File: config.mk
export PLATFORM = asap7
export DESIGN_NAME = if_id_buffer
export DESIGN_NICKNAME = d
export VERILOG_FILES = /design/src/rtl/if_id_buffer.sv
export SDC_FILE = /design/constraint.sdc
export NUM_CORES = 1
export LEC_CHECK = 0
export BUFFER_PORTS_ARGS = -buffer_cell BUFx2_ASAP7_75t_R
export CAP_MARGIN = 30
export CORE_MARGIN = 2
export CORE_UTILIZATION = 30
export CORNER = BC
export CTS_CLUSTER_DIAMETER = 25
export CTS_CLUSTER_SIZE = 12
export DETAILED_ROUTE_END_ITERATION = 8
export PLACE_DENSITY_LB_ADDON = 0.12
export SYNTH_ARGS = -nofsm -noshare
export SYNTH_HDL_FRONTEND = slang
export SYNTH_SLANG_ARGS = --single-unit
File: constraint.sdc
# times in ps, capacitances in fF
create_clock -name clk -period 280 [get_ports clk]
set_clock_uncertainty 20 [all_clocks]
set_input_delay 56 -clock clk [delete_from_list [all_inputs] [get_ports clk]]
set_output_delay 56 -clock clk [all_outputs]
set_load 10 [all_outputs]
File: src/rtl/if_id_buffer.sv
// IF/ID pipeline buffer: circular FIFO of {pc, instr} pairs between fetch and decode,
// with first-word fall-through to decode, flush-on-redirect and a saturating flush counter.
module if_id_buffer #(
    parameter int          DEPTH     = 2,
    parameter logic [31:0] NOP_INSTR = 32'h00000013
) (
    input  logic                       clk,
    input  logic                       reset,
    input  logic                       fetch_valid,
    input  logic [31:0]                fetch_pc,
    input  logic [31:0]                fetch_instr,
    output logic                       fetch_ready,
    input  logic                       flush,
    output logic                       id_valid,
    output logic [31:0]                id_pc,
    output logic [31:0]                id_instr,
    input  logic                       id_ready,
    output logic [$clog2(DEPTH):0]     occupancy,
    output logic [15:0]                flush_count
);

    localparam int                PTR_W   = $clog2(DEPTH);
    localparam int                CNT_W   = PTR_W + 1;
    localparam logic [CNT_W-1:0]  DEPTH_C = CNT_W'(DEPTH);

    logic [31:0]      pc_mem    [DEPTH];
    logic [31:0]      instr_mem [DEPTH];

    logic [PTR_W-1:0] wr_ptr_q, wr_ptr_d;
    logic [PTR_W-1:0] rd_ptr_q, rd_ptr_d;
    logic [CNT_W-1:0] occ_q, occ_d;
    logic [15:0]      flush_cnt_q, flush_cnt_d;

    logic             fetch_ready_s;
    logic             id_valid_s;
    logic             push_s;
    logic             pop_s;

    // Handshake status depends on registered occupancy only.
    always_comb begin
        fetch_ready_s = (occ_q < DEPTH_C);
        id_valid_s    = (occ_q != {CNT_W{1'b0}});
        push_s        = fetch_valid && fetch_ready_s && !flush;
        pop_s         = id_valid_s && id_ready && !flush;
    end

    // Next-state for pointers, occupancy and flush counter; flush overrides push/pop.
    always_comb begin
        wr_ptr_d    = wr_ptr_q;
        rd_ptr_d    = rd_ptr_q;
        occ_d       = occ_q;
        flush_cnt_d = flush_cnt_q;
        if (flush) begin
            wr_ptr_d = {PTR_W{1'b0}};
            rd_ptr_d = {PTR_W{1'b0}};
            occ_d    = {CNT_W{1'b0}};
            if (flush_cnt_q != 16'hFFFF) begin
                flush_cnt_d = flush_cnt_q + 16'd1;
            end else begin
                flush_cnt_d = flush_cnt_q;
            end
        end else begin
            if (push_s) begin
                wr_ptr_d = wr_ptr_q + PTR_W'(1);
            end else begin
                wr_ptr_d = wr_ptr_q;
            end
            if (pop_s) begin
                rd_ptr_d = rd_ptr_q + PTR_W'(1);
            end else begin
                rd_ptr_d = rd_ptr_q;
            end
            case ({push_s, pop_s})
                2'b10:   occ_d = occ_q + CNT_W'(1);
                2'b01:   occ_d = occ_q - CNT_W'(1);
                default: occ_d = occ_q;
            endcase
        end
    end

    // Control state registers with synchronous reset.
    always_ff @(posedge clk) begin
        if (reset) begin
            wr_ptr_q    <= {PTR_W{1'b0}};
            rd_ptr_q    <= {PTR_W{1'b0}};
            occ_q       <= {CNT_W{1'b0}};
            flush_cnt_q <= 16'h0000;
        end else begin
            wr_ptr_q    <= wr_ptr_d;
            rd_ptr_q    <= rd_ptr_d;
            occ_q       <= occ_d;
            flush_cnt_q <= flush_cnt_d;
        end
    end

    // Entry storage is never reset; only entries counted by occupancy are ever read out.
    always_ff @(posedge clk) begin
        if (push_s && !reset) begin
            pc_mem[wr_ptr_q]    <= fetch_pc;
            instr_mem[wr_ptr_q] <= fetch_instr;
        end
    end

    // Head entry falls through to decode; an empty buffer presents pc 0 and a NOP.
    always_comb begin
        if (id_valid_s) begin
            id_pc    = pc_mem[rd_ptr_q];
            id_instr = instr_mem[rd_ptr_q];
        end else begin
            id_pc    = 32'h0000_0000;
            id_instr = NOP_INSTR;
        end
    end

    assign fetch_ready = fetch_ready_s;
    assign id_valid    = id_valid_s;
    assign occupancy   = occ_q;
    assign flush_count = flush_cnt_q;

endmodule

## Word-level counts from Yosys, hierarchy flattened

Memories as Yosys holds them, arrays and structs flattened. A register that Yosys moved wholly into a read port is not among the register bits.
Cells that the tools add are included.

| storage, ports and cells | value |
|---|---|
| output and inout port bits | 84 |
| bits in writable memories | 128 |
| logic and storage cells | 35 |
| flip-flop bits (word level) | 20 |
| memory bits (read-only) | 0 |
| latch bits | 0 |
| memories | 2 |

| cells by class | value |
|---|---|
| $add $sub $neg | 5 |
| $mul | 0 |
| shift-type cells | 0 |
| order comparisons | 1 |
| eq/ne operators | 3 |
| bitwise logic cells | 0 |
| reductions and logical operators | 11 |
| multiplexer cells | 9 |
| div/mod/pow operators | 0 |

Memories:

| memory | depth | width | rd ports | clocked after memory_dff | write ports | line | text |
|---|---|---|---|---|---|---|---|
| instr_mem | 2 | 32 | 1 | 1 | 1 | 27 | `logic [31:0] instr_mem [DEPTH];` |
| pc_mem | 2 | 32 | 1 | 1 | 1 | 26 | `logic [31:0] pc_mem [DEPTH];` |

Operator list:

| operator | number |
|---|---|
| 2-to-1 mux 32 bit | 2 |
| adder 16 x 1 -> 16 bit (second input constant) | 1 |
| != test 16 bit (second input constant) | 1 |
| 2-to-1 mux 1 bit | 6 |
| logical AND 1 bit | 5 |
| one-hot mux 2 bit (2 select lines) | 1 |
| nonzero test 2 bit | 2 |
| adder 1 bit (second input constant) | 2 |
| adder 2 x 1 -> 2 bit (second input constant) | 1 |
| equality test 2 x 1 -> 1 bit (second input constant) | 1 |
| equality test 2 bit (second input constant) | 1 |
| logical NOT 1 bit | 2 |
| < comparator 2 bit (second input constant) | 1 |
| AND reduction 2 bit | 1 |
| OR reduction 2 bit | 1 |
| subtractor 2 x 1 -> 2 bit (second input constant) | 1 |

## Depth between registers and ports, before layout

Gate-level depths: netlist (run 1).

| depth | value |
|---|---|
| depth in word-level cells | 6 |
| gate-level depth with buffers | 7 |
| gate-level depth less buffers | 4 |

## Least setup slack after synthesis (run 1)

OpenSTA, ideal clock, no wires.

| timing | value |
|---|---|
| path kind | reg2out |
| start point | reg occ_q[1], in the netlist occupancy[1] |
| end point | out id_instr[26] |
| stages on the path, launching flop included | 5 |
| arrival | 187.4 ps |
| required time | 204.0 ps |
| setup slack | 16.6 ps |
| buffers on the path | 2 |
| cells stage by stage | DFFHQNx1 -> NAND2x1 -> BUFx2 -> BUFx2 -> OA211x2 |

| between the ends | value |
|---|---|
| longest elaborated chain between the ends | 2 |

Ends and longest elaborated chain:

| item | line | text |
|---|---|---|
| start: declaration | 31 | `logic [CNT_W-1:0] occ_q, occ_d;` |
| start signal: assignment | 86 | `occ_q <= {CNT_W{1'b0}};` |
| nonzero test 2 bit | 42 | `id_valid_s = (occ_q != {CNT_W{1'b0}});` |
| 2-to-1 mux 32 bit | 106 | `if (id_valid_s) begin` |
| end: declaration | 16 | `output logic [31:0] id_instr,` |

No other way between the ends.

==> impl_summary.log, run 1 <==
INFO  metric powerDensity = 20490 nW/um2
INFO  metric synth.top_cells.by_area = DFFHQNx1 (45%), AO21x1 (13%), NOR2x1 (12%), OA211x2 (8.6%), NAND2x1 (6.2%)
INFO  metric die_area = 481.6 um2
INFO  metric max_freq = 3.364 GHz
INFO  metric detail_route.wl_per_cell = 1.982 um
INFO  metric antenna_cells = 0
INFO  metric start_util = 30.80%
INFO  metric hold-path-endpoint = pc_mem[1][11]
INFO  metric post_synth_num_cell_types = 27
INFO  metric hold_ws = 8.569 ps
INFO  metric post-synth-top-count-cell = DFFHQNx1
INFO  metric post_synth_most_frequent_cells = DFFHQNx1 (149), AO21x1 (141), NOR2x1 (138)
INFO  metric critical_path.most_common_cell = BUFx6f
INFO  metric regToRegEndpoint = pc_mem[0][2]
INFO  metric final_core_util = 41.60%
INFO  metric synth_nets = 826
INFO  metric grt_pass1_vias = 6849
INFO  metric grt_setup_unrepaired = true
INFO  metric worst_slew_margin_rel = 56.42%
INFO  metric synthToLayoutAreaGrowth = 35.09%
INFO  metric wirelength = 2.333 mm
INFO  metric whs_path_depth = 4
INFO  metric clk_path_buf_depth = 2
INFO  metric avgSynthCellArea = 0.1276 um2
INFO  metric slew_viol_final = 0
INFO  metric cp-end-kind = primary output
INFO  metric pin_count = 153
INFO  metric synth_top_cell_area_share = 44.97%
INFO  metric cts-buffers-inserted = 17
INFO  metric floorplan.rows = 65
INFO  metric sequential_area_share_after_synthesis = 44.97%
INFO  metric final_layout_size_suffix_gt1_share = 42.41%
INFO  metric dominantRegCellSynth = DFFHQNx1
INFO  metric dp_worst_setup_slack = 43.39 ps
INFO  metric cell_area_after_synthesis = 96.61 um2
INFO  metric syn_inst_count = 757
INFO  metric grt_use_total = 5.834%
INFO  metric h-tree-depth = 4
INFO  metric worst-r2r-cell-count = 5
INFO  metric maximum_number_of_pins_on_one_net_before_global_route_repair = 89
INFO  metric design.core.area = 313.7 um2
INFO  metric crit_path_cell_trace = BUFx6f -> BUFx16f -> NAND2x1 -> OA211x2 -> BUFx6f
INFO  metric drt.antenna.violating_nets = 0
INFO  metric worst-endpoint-arrival = 221 ps
INFO  metric timing_worst_slew_pin_value = 139.5 ps
INFO  metric outcome = complete, but fails checks
INFO  metric worst_ir_drop_vdd = 5.958 mV
INFO  metric gr-total-overflow = 0
INFO  metric drt-pass1-iter-count = 3
INFO  metric fin_area = 130.5 um2
INFO  metric die_height = 21.95 um
INFO  metric reg2reg_slack = 57 ps
INFO  metric slowest_delay = 64 ps
INFO  metric route.detailed.drc = 0
INFO  metric clkLatencyLatePin = 63 ps
INFO  metric fin_crit_sh = 106.2%
INFO  metric reported_leakage_power = 88.12 nW
INFO  metric ys_async_sr_fraction = 0%
INFO  metric clock_period_minus_worst_slack = 297.3 ps
INFO  metric finish.net_count = 1105
INFO  metric worst_path_max_delay_cell = DFFHQNx3
INFO  metric crit_required = 204 ps
INFO  metric class_of_the_worst_hold_path = in -> reg
INFO  metric clock-sinks = 149
INFO  metric synth-seq-cells = 149
INFO  metric gp_routability_congestion = 0.5333
INFO  metric ys_warn_count = 1
INFO  metric avgViaCountPerCell = 6.037
INFO  metric holdCritStartpoint = fetch_pc[11]
INFO  metric rr_startpoint = occupancy[1]
INFO  metric worst_setup_path_class = reg -> out
INFO  metric grt_pass1_wl = 3.576 mm
INFO  metric path_delay_family = flip-flops
INFO  metric finalWorstSetupSlack = -17.31 ps
INFO  metric synth.largest_area_cell = DFFHQNx1
INFO  metric cell_area_reported_after_detailed_placement = 109.3 um2
INFO  metric cap_violations = 0
INFO  metric port-buffer-count = 152
INFO  metric path_buf_inv = 3
INFO  metric root_buffer = BUFx4
INFO  metric clk_transition_reported_paths = 13 ps
INFO  metric drt_iter0_markers = 191
INFO  metric cts_tree = built
INFO  metric largest_fanout_on_the_critical_path = 7
INFO  metric via_count = 7106
INFO  metric die_w = 21.95 um
INFO  metric crit_start_category = flip-flop
INFO  metric detail_placement_hpwl = 1.552 mm
INFO  metric violations = setup timing
INFO  metric setup-violations-final = 64
INFO  metric timing_hold_violations_final = 0
worst max path at each step:
stage                 start  depth (start not counted)  slack (ps)      endpoint
3_5_place_dp      flip-flop                          4          43      id_pc[7]
4_1_cts           flip-flop                          4         -19  id_instr[16]
5_1_grt           flip-flop                          5         -27     id_pc[29]
2_1_floorplan  occupancy[1]                          4          17  id_instr[26]
6_report          flip-flop                          5         -17  id_instr[23]
3_3_place_gp      flip-flop                          4          44      id_pc[7]
registers in the layout (all words and copies together) (netlist names), named ones only:
signal       cells
rd_ptr_q         1
instr_mem       64
occupancy        2
pc_mem          64
flush_count     16
wr_ptr_q         1
cells by family after synthesis:
kind of cell / Yosys count / synth area share, %
DFF: 149 / 44.97
buffers and inverters: 137 / 8.995
AOI/OAI and AO/OA: 231 / 23.71
and+or+nand+nor: 240 / 22.32
power breakdown:
part           switching (mW)  leakage [nW]  internal (mW)  total [mW]
clock                   0.319          5.45          0.556       0.875
sequential              0.131          23.0           1.08        1.21
combinational           0.255          59.7          0.336       0.591
total                   0.706          88.1           1.97        2.67
worst min-delay path: stages:
cell and delay (ps):
BUFx2 10, BUFx2 12, BUFx2 13, AO21x1 14
layout by cell type, fill, tap and decap left out, types with 2 or more instances in the layout:
cell	n
AND2x2	6
AOI21x1	2
NOR3x1	3
AND4x2	2
OR4x2	4
OAI21x1	7
BUFx12	4
OA21x2	7
BUFx12f	2
DFFHQNx1	147
BUFx10	18
INVx1	83
NAND2x2	4
BUFx4f	12
NAND2x1	64
AOI211x1	3
AND3x1	7
INVx3	4
OA211x2	71
BUFx16f	2
OR3x1	4
BUFx3	18
OR4x1	3
BUFx24	4
BUFx6f	50
BUFx2	228
AO21x1	141
NOR2x1	138
through the flow:
| stage | TNS, ps | cells | total power, mW |
|---|---|---|---|
| floorplan | 0 | 757 | 1.673 |
| global placement | 0 | 1006 | 1.754 |
| detailed placement | 0 | 1006 | 1.753 |
| CTS | -895.4 | 1175 | 2.692 |
| global route | -1354 | 1177 | 2.758 |
| finish | -770.5 | 1177 | 2.674 |
layer usage:
metal	up-vias	wire length [um]	global-route usage [%]
M2	3687	1023	12.66
M5	0	93	2.067
M1	3042	-	-
M6	0	0	0
M4	95	177	2.709
M7	-	0	0
M3	282	1039	11.08
layout make-up:
type,count,area (um2)
tap,130,3.791
inverter,84,3.689
sequential,149,43.49
timing repair buffer,313,29.03
clock inverter,4,0.2916
clock buffer,26,5.482
fill,1653,183.2
multi-input combinational,471,44.73
timing repair:
| action | 4_1_cts | 5_1_grt |
|---|---|---|
| cloned | 4 | 1 |
| pin swaps | 7 | 3 |
| endpoints found under the setup margin | 64 | 65 |
| hold buffers | 132 | 0 |
| setup buffers | 3 | 1 |
| gates resized for setup | 115 | 55 |
| endpoints found under the hold margin | 133 | 0 |
Power figures use the tool's default switching activity.
==> run 2, diff against run 1 <==
--- a/config.mk
+++ b/config.mk
@@ -8,12 +8,13 @@
 export BUFFER_PORTS_ARGS = -buffer_cell BUFx2_ASAP7_75t_R
 export CAP_MARGIN = 30
 export CORE_MARGIN = 2
-export CORE_UTILIZATION = 30
+export CORE_UTILIZATION = 46
 export CORNER = BC
 export CTS_CLUSTER_DIAMETER = 25
 export CTS_CLUSTER_SIZE = 12
 export DETAILED_ROUTE_END_ITERATION = 8
 export PLACE_DENSITY_LB_ADDON = 0.12
+export SLEW_MARGIN = 20
 export SYNTH_ARGS = -nofsm -noshare
 export SYNTH_HDL_FRONTEND = slang
 export SYNTH_SLANG_ARGS = --single-unit
==> impl_summary.log, run 2 (synthesized netlist as in run 1, its figures left out) <==
INFO  metric finalWorstSetupSlack = -12.11 ps (+5.194 ps)
INFO  metric cp-end-kind = primary output
INFO  metric grt_setup_unrepaired = true
INFO  metric gr-total-overflow = 0 (unchanged)
INFO  metric wirelength = 2.210 mm (-5.3%)
INFO  metric timing_worst_slew_pin_value = 94.11 ps (-45.35 ps)
INFO  metric start_util = 46.82% (+16 points)
INFO  metric pin_count = 153 (unchanged)
INFO  metric finish.net_count = 1104 (-0.090%)
INFO  metric most-common-layout-cells = BUFx2 (221), DFFHQNx1 (146), AO21x1 (141)
INFO  metric antenna_cells = 0 (unchanged)
INFO  metric drt.antenna.violating_nets = 0 (unchanged)
INFO  metric crit_required = 204 ps (about the same)
INFO  metric final_layout_size_suffix_gt1_share = 43.42% (+1.0 points)
INFO  metric grt_pass1_wl = 3.528 mm (-1.3%)
INFO  metric gp_routability_congestion = 0.5576 (+4.6%)
INFO  metric cp-endpoint = id_pc[17]
INFO  metric via_count = 7405 (+4.2%)
INFO  metric max_freq = 3.423 GHz (+1.8%)
INFO  metric detail_route.wl_per_cell = 1.915 um (-3.4%)
INFO  metric place.detailed.instances = 974 (-3.2%)
INFO  metric class_of_the_worst_hold_path = in -> reg
INFO  metric regToRegEndpoint = pc_mem[1][25]
INFO  metric clkLatencyLatePin = 62 ps (about the same)
INFO  metric cts-buffers-inserted = 17 (unchanged)
INFO  metric detail_placement_hpwl = 1.437 mm (-7.4%)
INFO  metric worst_setup_path_class = reg -> out
INFO  metric die_w = 18.49 um (-16%)
INFO  metric grt_pass1_vias = 7355 (+7.4%)
INFO  metric rr_startpoint = occupancy[1]
INFO  metric drt_iter0_markers = 195 (+2.1%)
INFO  metric die_height = 18.49 um (-16%)
INFO  metric worst-endpoint-arrival = 216 ps (-5 ps)
INFO  metric drt-pass1-iter-count = 4 (+1)
INFO  metric avgViaCountPerCell = 6.417 (+6.3%)
INFO  metric timing_hold_violations_final = 0 (unchanged)
INFO  metric crit_start_category = flip-flop
INFO  metric powerDensity = 20540 nW/um2 (+0.25%)
INFO  metric largest_fanout_on_the_critical_path = 17 (+10)
INFO  metric clock-sinks = 149 (unchanged)
INFO  metric final_common_cell = BUFx2
INFO  metric port-buffer-count = 152 (unchanged)
INFO  metric worst_ir_drop_vdd = 6.372 mV (+7.0%)
INFO  metric m3_length = 1.077 mm (+3.7%)
INFO  metric dp_worst_setup_slack = 35.56 ps (-7.832 ps)
INFO  metric routedLengthm2 = 847 um (-17%)
INFO  metric slew_viol_final = 0 (unchanged)
INFO  metric clock_period_minus_worst_slack = 292.1 ps (-5.194 ps)
INFO  metric die_area = 341.9 um2 (-29%)
INFO  metric maximum_number_of_pins_on_one_net_before_global_route_repair = 61 (-31%)
INFO  metric route.detailed.drc = 0 (unchanged)
INFO  metric crit_path_cell_trace = BUFx6f -> BUFx24 -> NAND2x1 -> OA211x2 -> BUFx6f
INFO  metric reg2reg_slack = 59 ps (+2 ps)
INFO  metric cap_violations = 0 (unchanged)
INFO  metric h-tree-depth = 4 (unchanged)
INFO  metric clk_path_buf_depth = 2 (unchanged)
INFO  metric path_buf_inv = 3 (unchanged)
INFO  metric outcome = complete, but fails checks
INFO  metric worst_slew_margin_rel = 70.59% (+14 points)
INFO  metric final_standard_cell_count_with_taps_included_and_fillers_excluded = 1154 (-2.0%)
INFO  metric floorplan.rows = 53 (-18%)
INFO  metric fin_crit_sh = 104.3% (-1.9 points)
INFO  metric grt_use_total = 7.780% (+1.9 points)
INFO  metric setup-violations-final = 60 (-6.3%)
INFO  metric cp_num_cells = 5 (unchanged)
INFO  metric clk_transition_reported_paths = 12 ps (about the same)
INFO  metric root_buffer = BUFx4
INFO  metric path_delay_family = flip-flops
INFO  metric cts_tree = built
INFO  metric worst-r2r-cell-count = 6 (+1)
INFO  metric worst_path_max_delay_cell = DFFHQNx3
INFO  metric design.core.area = 206.3 um2 (-34%)
INFO  metric slowest_delay = 55 ps (-9 ps)
INFO  metric synthToLayoutAreaGrowth = 36.85%
INFO  metric reported_leakage_power = 92.28 nW (+4.7%)
INFO  metric critical_path.most_common_cell = BUFx6f
INFO  metric dr_wl_m4 = 181 um (+2.3%)
INFO  metric violations = setup timing
-- run 2: cell type report --
cell class | instances | area (um2)
well taps | 106 | 3.091
flip-flops and latches | 149 | 43.51
clock buffers | 23 | 5.147
fillers | 1023 | 74.11
inverters | 84 | 3.689
clock inverters | 9 | 1.094
multi-input cells | 471 | 45.37
repair buffers | 312 | 30.31
-- run 2: power breakdown --
group / internal [mW] / switching [mW]
Sequential: 1.08 / 0.139
Combinational: 0.345 / 0.263
Clock: 0.543 / 0.350
-- run 2: worst min-delay path by stage --
| stage | start | endpoint | slack (ps) | depth (start not counted) |
|---|---|---|---|---|
| global placement | flush_count[15] | flush_count[15] | 23 | 1 |
| CTS | fetch_instr[22] | instr_mem[1][22] | 0.02 | 3 |
| global route | id_ready | flip-flop | 0.003 | 3 |
| floorplan | flush_count[15] | flush_count[15] | 21 | 1 |
| finish | fetch_instr[22] | instr_mem[1][22] | 3 | 3 |
| detailed placement | flush_count[15] | flush_count[15] | 23 | 1 |
-- run 2: what timing repair did --
action | 4_1_cts | 5_1_grt
gates cloned | 6 | 0
pin swaps | 16 | 8
endpoints found under the hold margin | 131 | 11
setup buffers | 7 | 2
endpoints found under the setup margin | 65 | 64
hold buffers | 124 | 9
gates resized for setup | 193 | 18
-- run 2: worst min-delay path: stages --
cell,delay (ps)
BUFx2,11
BUFx2,13
AO21x1,15
-- run 2: through the flow --
step	hold slack, ps	util [%]	instance area [um2]	total power, mW	TNS, ps
after floorplan	20.76	-	96.61	1.673	0
after detailed placement	22.75	52.40	108.1	1.757	0
final	3.228	64.08	132.2	2.716	-372.1
after global routing	0.002970	64.08	132.2	2.790	-835.1
after global placement	22.69	52.40	108.1	1.748	0
after CTS	0.02029	63.37	130.7	2.719	-425.0
-- run 2: layer usage --
| metal | global-route usage, % | up-vias | share of wire [%] |
|---|---|---|---|
| M1 | - | 3042 | - |
| M2 | 15.90 | 3898 | 38 |
| M3 | 16.11 | 364 | 49 |
| M4 | 3.074 | 101 | 8.2 |
| M5 | 2.741 | 0 | 4.7 |
| M6 | 0 | 0 | 0 |
| M7 | 0 | - | 0 |
==> run 3, diff against run 2 <==
--- a/config.mk
+++ b/config.mk
@@ -5,6 +5,7 @@
 export SDC_FILE = /design/constraint.sdc
 export NUM_CORES = 1
 export LEC_CHECK = 0
+export ABC_AREA = 1
 export BUFFER_PORTS_ARGS = -buffer_cell BUFx2_ASAP7_75t_R
 export CAP_MARGIN = 30
 export CORE_MARGIN = 2
==> impl_summary.log, run 3 <==
INFO  metric start_util = 47.26% (+0.44 points)
INFO  metric cell_area_after_synthesis = 98.61 um2 (+2.1%)
INFO  metric gp_routability_congestion = 0.5423 (-2.7%)
INFO  metric gr-total-overflow = 0 (unchanged)
INFO  metric worst_ir_drop_vdd = 6.337 mV (-0.56%)
INFO  metric sequentialPowerShare = 43.5% (-1.2 points)
INFO  metric syn_inst_count = 767 (+1.3%)
INFO  metric post_synth_num_cell_types = 22 (-19%)
INFO  metric m3_length = 1.110 mm (+3.1%)
INFO  metric avgSynthCellArea = 0.1286 um2 (+0.74%)
INFO  metric via_count = 7461 (+0.76%)
INFO  metric finalWorstSetupSlack = -5.178 ps (+6.934 ps)
INFO  metric drt_iter0_markers = 108 (-45%)
INFO  metric clkLatencyLatePin = 62 ps (about the same)
INFO  metric maximum_number_of_pins_on_one_net_before_global_route_repair = 67 (+9.8%)
INFO  metric final_layout_size_suffix_gt1_share = 45.20% (+1.8 points)
INFO  metric cts_tree = built
INFO  metric design_power_total = 2.620 mW (-3.5%)
INFO  metric synthToLayoutAreaGrowth = 34.84%
INFO  metric detail_route.wl_per_cell = 2.020 um (+5.5%)
INFO  metric sequential_area_share_after_synthesis = 44.06% (-0.91 points)
INFO  metric synth_top_cell_area_share = 44.06% (-0.91 points)
INFO  metric largest_fanout_on_the_critical_path = 15 (-2)
INFO  metric pin_count = 153 (unchanged)
INFO  metric slew_viol_final = 0 (unchanged)
INFO  metric clock_period_minus_worst_slack = 285.2 ps (-6.934 ps)
INFO  metric grt_use_total = 7.808% (+0.027 points)
INFO  metric fin_area = 133.0 um2 (+0.56%)
INFO  metric route.detailed.drc = 0 (unchanged)
INFO  metric routedLengthm2 = 907 um (+7.1%)
INFO  metric class_of_the_worst_hold_path = in -> reg
INFO  metric fin_tns_setup = -37.67 ps (+334.5 ps)
INFO  metric max_freq = 3.507 GHz (+2.4%)
INFO  metric ys_warn_count = 1 (unchanged)
INFO  metric grt_pass1_vias = 7094 (-3.5%)
INFO  metric die_w = 18.64 um (+0.81%)
INFO  metric fin_crit_sh = 101.8% (-2.5 points)
INFO  metric p_int = 1.934 mW (-1.5%)
INFO  metric synth.top_cells.by_area = DFFHQNx1 (44%), NAND2x1 (13%), OA21x2 (11%), AO21x1 (7.5%), AOI21x1 (6.9%)
INFO  metric detail_placement_hpwl = 1.537 mm (+6.9%)
INFO  metric timing_worst_slew_pin_value = 116.7 ps (+22.63 ps)
INFO  metric setup-violations-final = 30 (-50%)
INFO  metric die_area = 347.5 um2 (+1.6%)
INFO  metric outcome = complete, but fails checks
INFO  metric avgViaCountPerCell = 6.499 (+1.3%)
INFO  metric grt_pass1_wl = 3.532 mm (+0.11%)
INFO  metric clk_transition_reported_paths = 14 ps (+2 ps)
INFO  metric ys_async_sr_fraction = 0% (unchanged)
INFO  metric power.share.switching = 26.20% (-1.5 points)
INFO  metric dominantRegCellSynth = DFFHQNx1
INFO  metric reported_leakage_power = 92.08 nW (-0.23%)
INFO  metric crit_required = 204 ps (about the same)
INFO  metric p_switching = 686.4 uW (-8.7%)
INFO  metric dr_wl_m4 = 203 um (+12%)
INFO  metric die_height = 18.64 um (+0.81%)
INFO  metric drt.antenna.violating_nets = 0 (unchanged)
INFO  metric port-buffer-count = 152 (unchanged)
INFO  metric drt-pass1-iter-count = 2 (-2)
INFO  metric cell_area_reported_after_detailed_placement = 111.3 um2 (+3.0%)
INFO  metric worst-endpoint-arrival = 209 ps (-7 ps)
INFO  metric post_synth_most_frequent_cells = DFFHQNx1 (149), NAND2x1 (141), OA21x2 (104)
INFO  metric violations = setup timing
INFO  metric root_buffer = BUFx4
INFO  metric synth-seq-cells = 149 (unchanged)
INFO  metric crit_start_category = flip-flop
INFO  metric wirelength = 2.319 mm (+4.9%)
INFO  metric antenna_cells = 0 (unchanged)
INFO  metric synth.largest_area_cell = DFFHQNx1
INFO  metric h-tree-depth = 4 (unchanged)
INFO  metric clock_group_share_of_total_power = 34.9% (+2.0 points)
INFO  metric hold_ws = 2.953 ps (-0.2752 ps)
INFO  metric cap_violations = 0 (unchanged)
INFO  metric cts-buffers-inserted = 17 (unchanged)
INFO  metric combinational_fraction_of_design_power = 21.5% (-0.9 points)
INFO  metric finish.net_count = 1098 (-0.54%)
INFO  metric powerDensity = 19710 nW/um2 (-4.1%)
INFO  metric grt_setup_unrepaired = true
INFO  metric worst_slew_margin_rel = 63.52% (-7.1 points)
INFO  metric clk_path_buf_depth = 2 (unchanged)
INFO  metric design.core.area = 208.6 um2 (+1.1%)
INFO  metric synth_nets = 836 (+1.2%)
INFO  metric final_common_cell = BUFx2
INFO  metric worst_setup_path_class = reg -> out
INFO  metric timing_hold_violations_final = 0 (unchanged)
INFO  metric most-common-layout-cells = BUFx2 (200), DFFHQNx1 (146), NAND2x1 (139)
INFO  metric post-synth-top-count-cell = DFFHQNx1
INFO  metric clock-sinks = 149 (unchanged)
INFO  metric floorplan.rows = 53 (unchanged)
INFO  metric cp-end-kind = primary output
==> run 3: cell types whose count changed in the layout (fill, tap and decap cells not counted), moves of 15 or more <==
cell     previous run  this run
OA21x2              7       104
BUFx2             221       200
OA211x2            71        18
BUFx6f             57        77
NOR2x1            138        41
AO21x1            141        84
AND3x1              7        22
AOI21x1             2        58
NAND2x1            55       139
==> run 3: layout make-up <==
type,instances,area (um2)
clock buffer,26,5.686
sequential,149,43.49
inverter,72,3.208
multi-input combinational,493,48.10
clock inverter,6,0.7144
tap,106,3.091
timing repair buffer,296,28.66
fill,1033,75.68
==> run 3: cell families (layout without fill, tap and decap cells) <==
group                  count (synthesis)  in the layout  synth area share (%)
XOR/XNOR                               5              5                0.8132
AND/OR/NAND/NOR                      218            218                 19.90
flip-flops                           149            149                 44.06
buffers and inverters                125            400                 7.334
AO/OA/AOI/OAI                        270            270                 27.89
==> run 3: critical path, cell delays in order, from the launching register on <==
cell and delay [ps]:
DFFHQNx2 46, NAND2x2 16, INVx4 11, BUFx12f 17, AO21x1 17, AO21x1 19
BUFx6f 18
==> run 3: repair_timing <==
action                                  CTS  global route
hold endpoints to repair                117            54
gates resized for setup                 182            44
gates cloned                              3             4
endpoints found under the setup margin   64            64
pin swaps                                 1            11
setup buffers                             1             3
hold buffers                             74            37
==> run 3: worst paths after layout <==
kind	endpoint	cells after the start	start	slack [ps]
setup / recovery	id_instr[1]	6	occupancy[0]	-5
setup reg to reg	instr_mem[0][5]	6	occupancy[1]	47
hold / removal	instr_mem[0][2]	4	fetch_instr[2]	3
hold reg to reg	flush_count[15]	1	flush_count[15]	21
==> run 3: through the flow <==
stage,cells,setup slack [ps],util [%]
2_1_floorplan,767,0.7957,-
3_3_place_gp,994,26.47,53.35
3_5_place_dp,994,24.73,53.35
4_1_cts,1104,-10.60,61.31
5_1_grt,1148,-15.26,63.72
6_report,1148,-5.178,63.72
==> run 3: metal layers <==
| metal | up-vias | GRT usage [%] | share of wire, % |
|---|---|---|---|
| M2 | 3947 | 17.11 | 39 |
| M3 | 381 | 15.54 | 48 |
| M7 | - | 0 | 0 |
| M1 | 3031 | - | - |
| M6 | 0 | 0 | 0 |
| M4 | 102 | 3.065 | 8.8 |
| M5 | 0 | 2.364 | 4.2 |
==> run 3: power groups by stage <==
stage | sequential [mW] | combinational (mW) | clock [mW]
floorplan | 1.16 | 0.413 | 0
global placement | 1.16 | 0.482 | 0
detailed placement | 1.17 | 0.488 | 0
CTS | 1.14 | 0.545 | 0.923
global route | 1.15 | 0.586 | 0.950
finish | 1.14 | 0.564 | 0.915
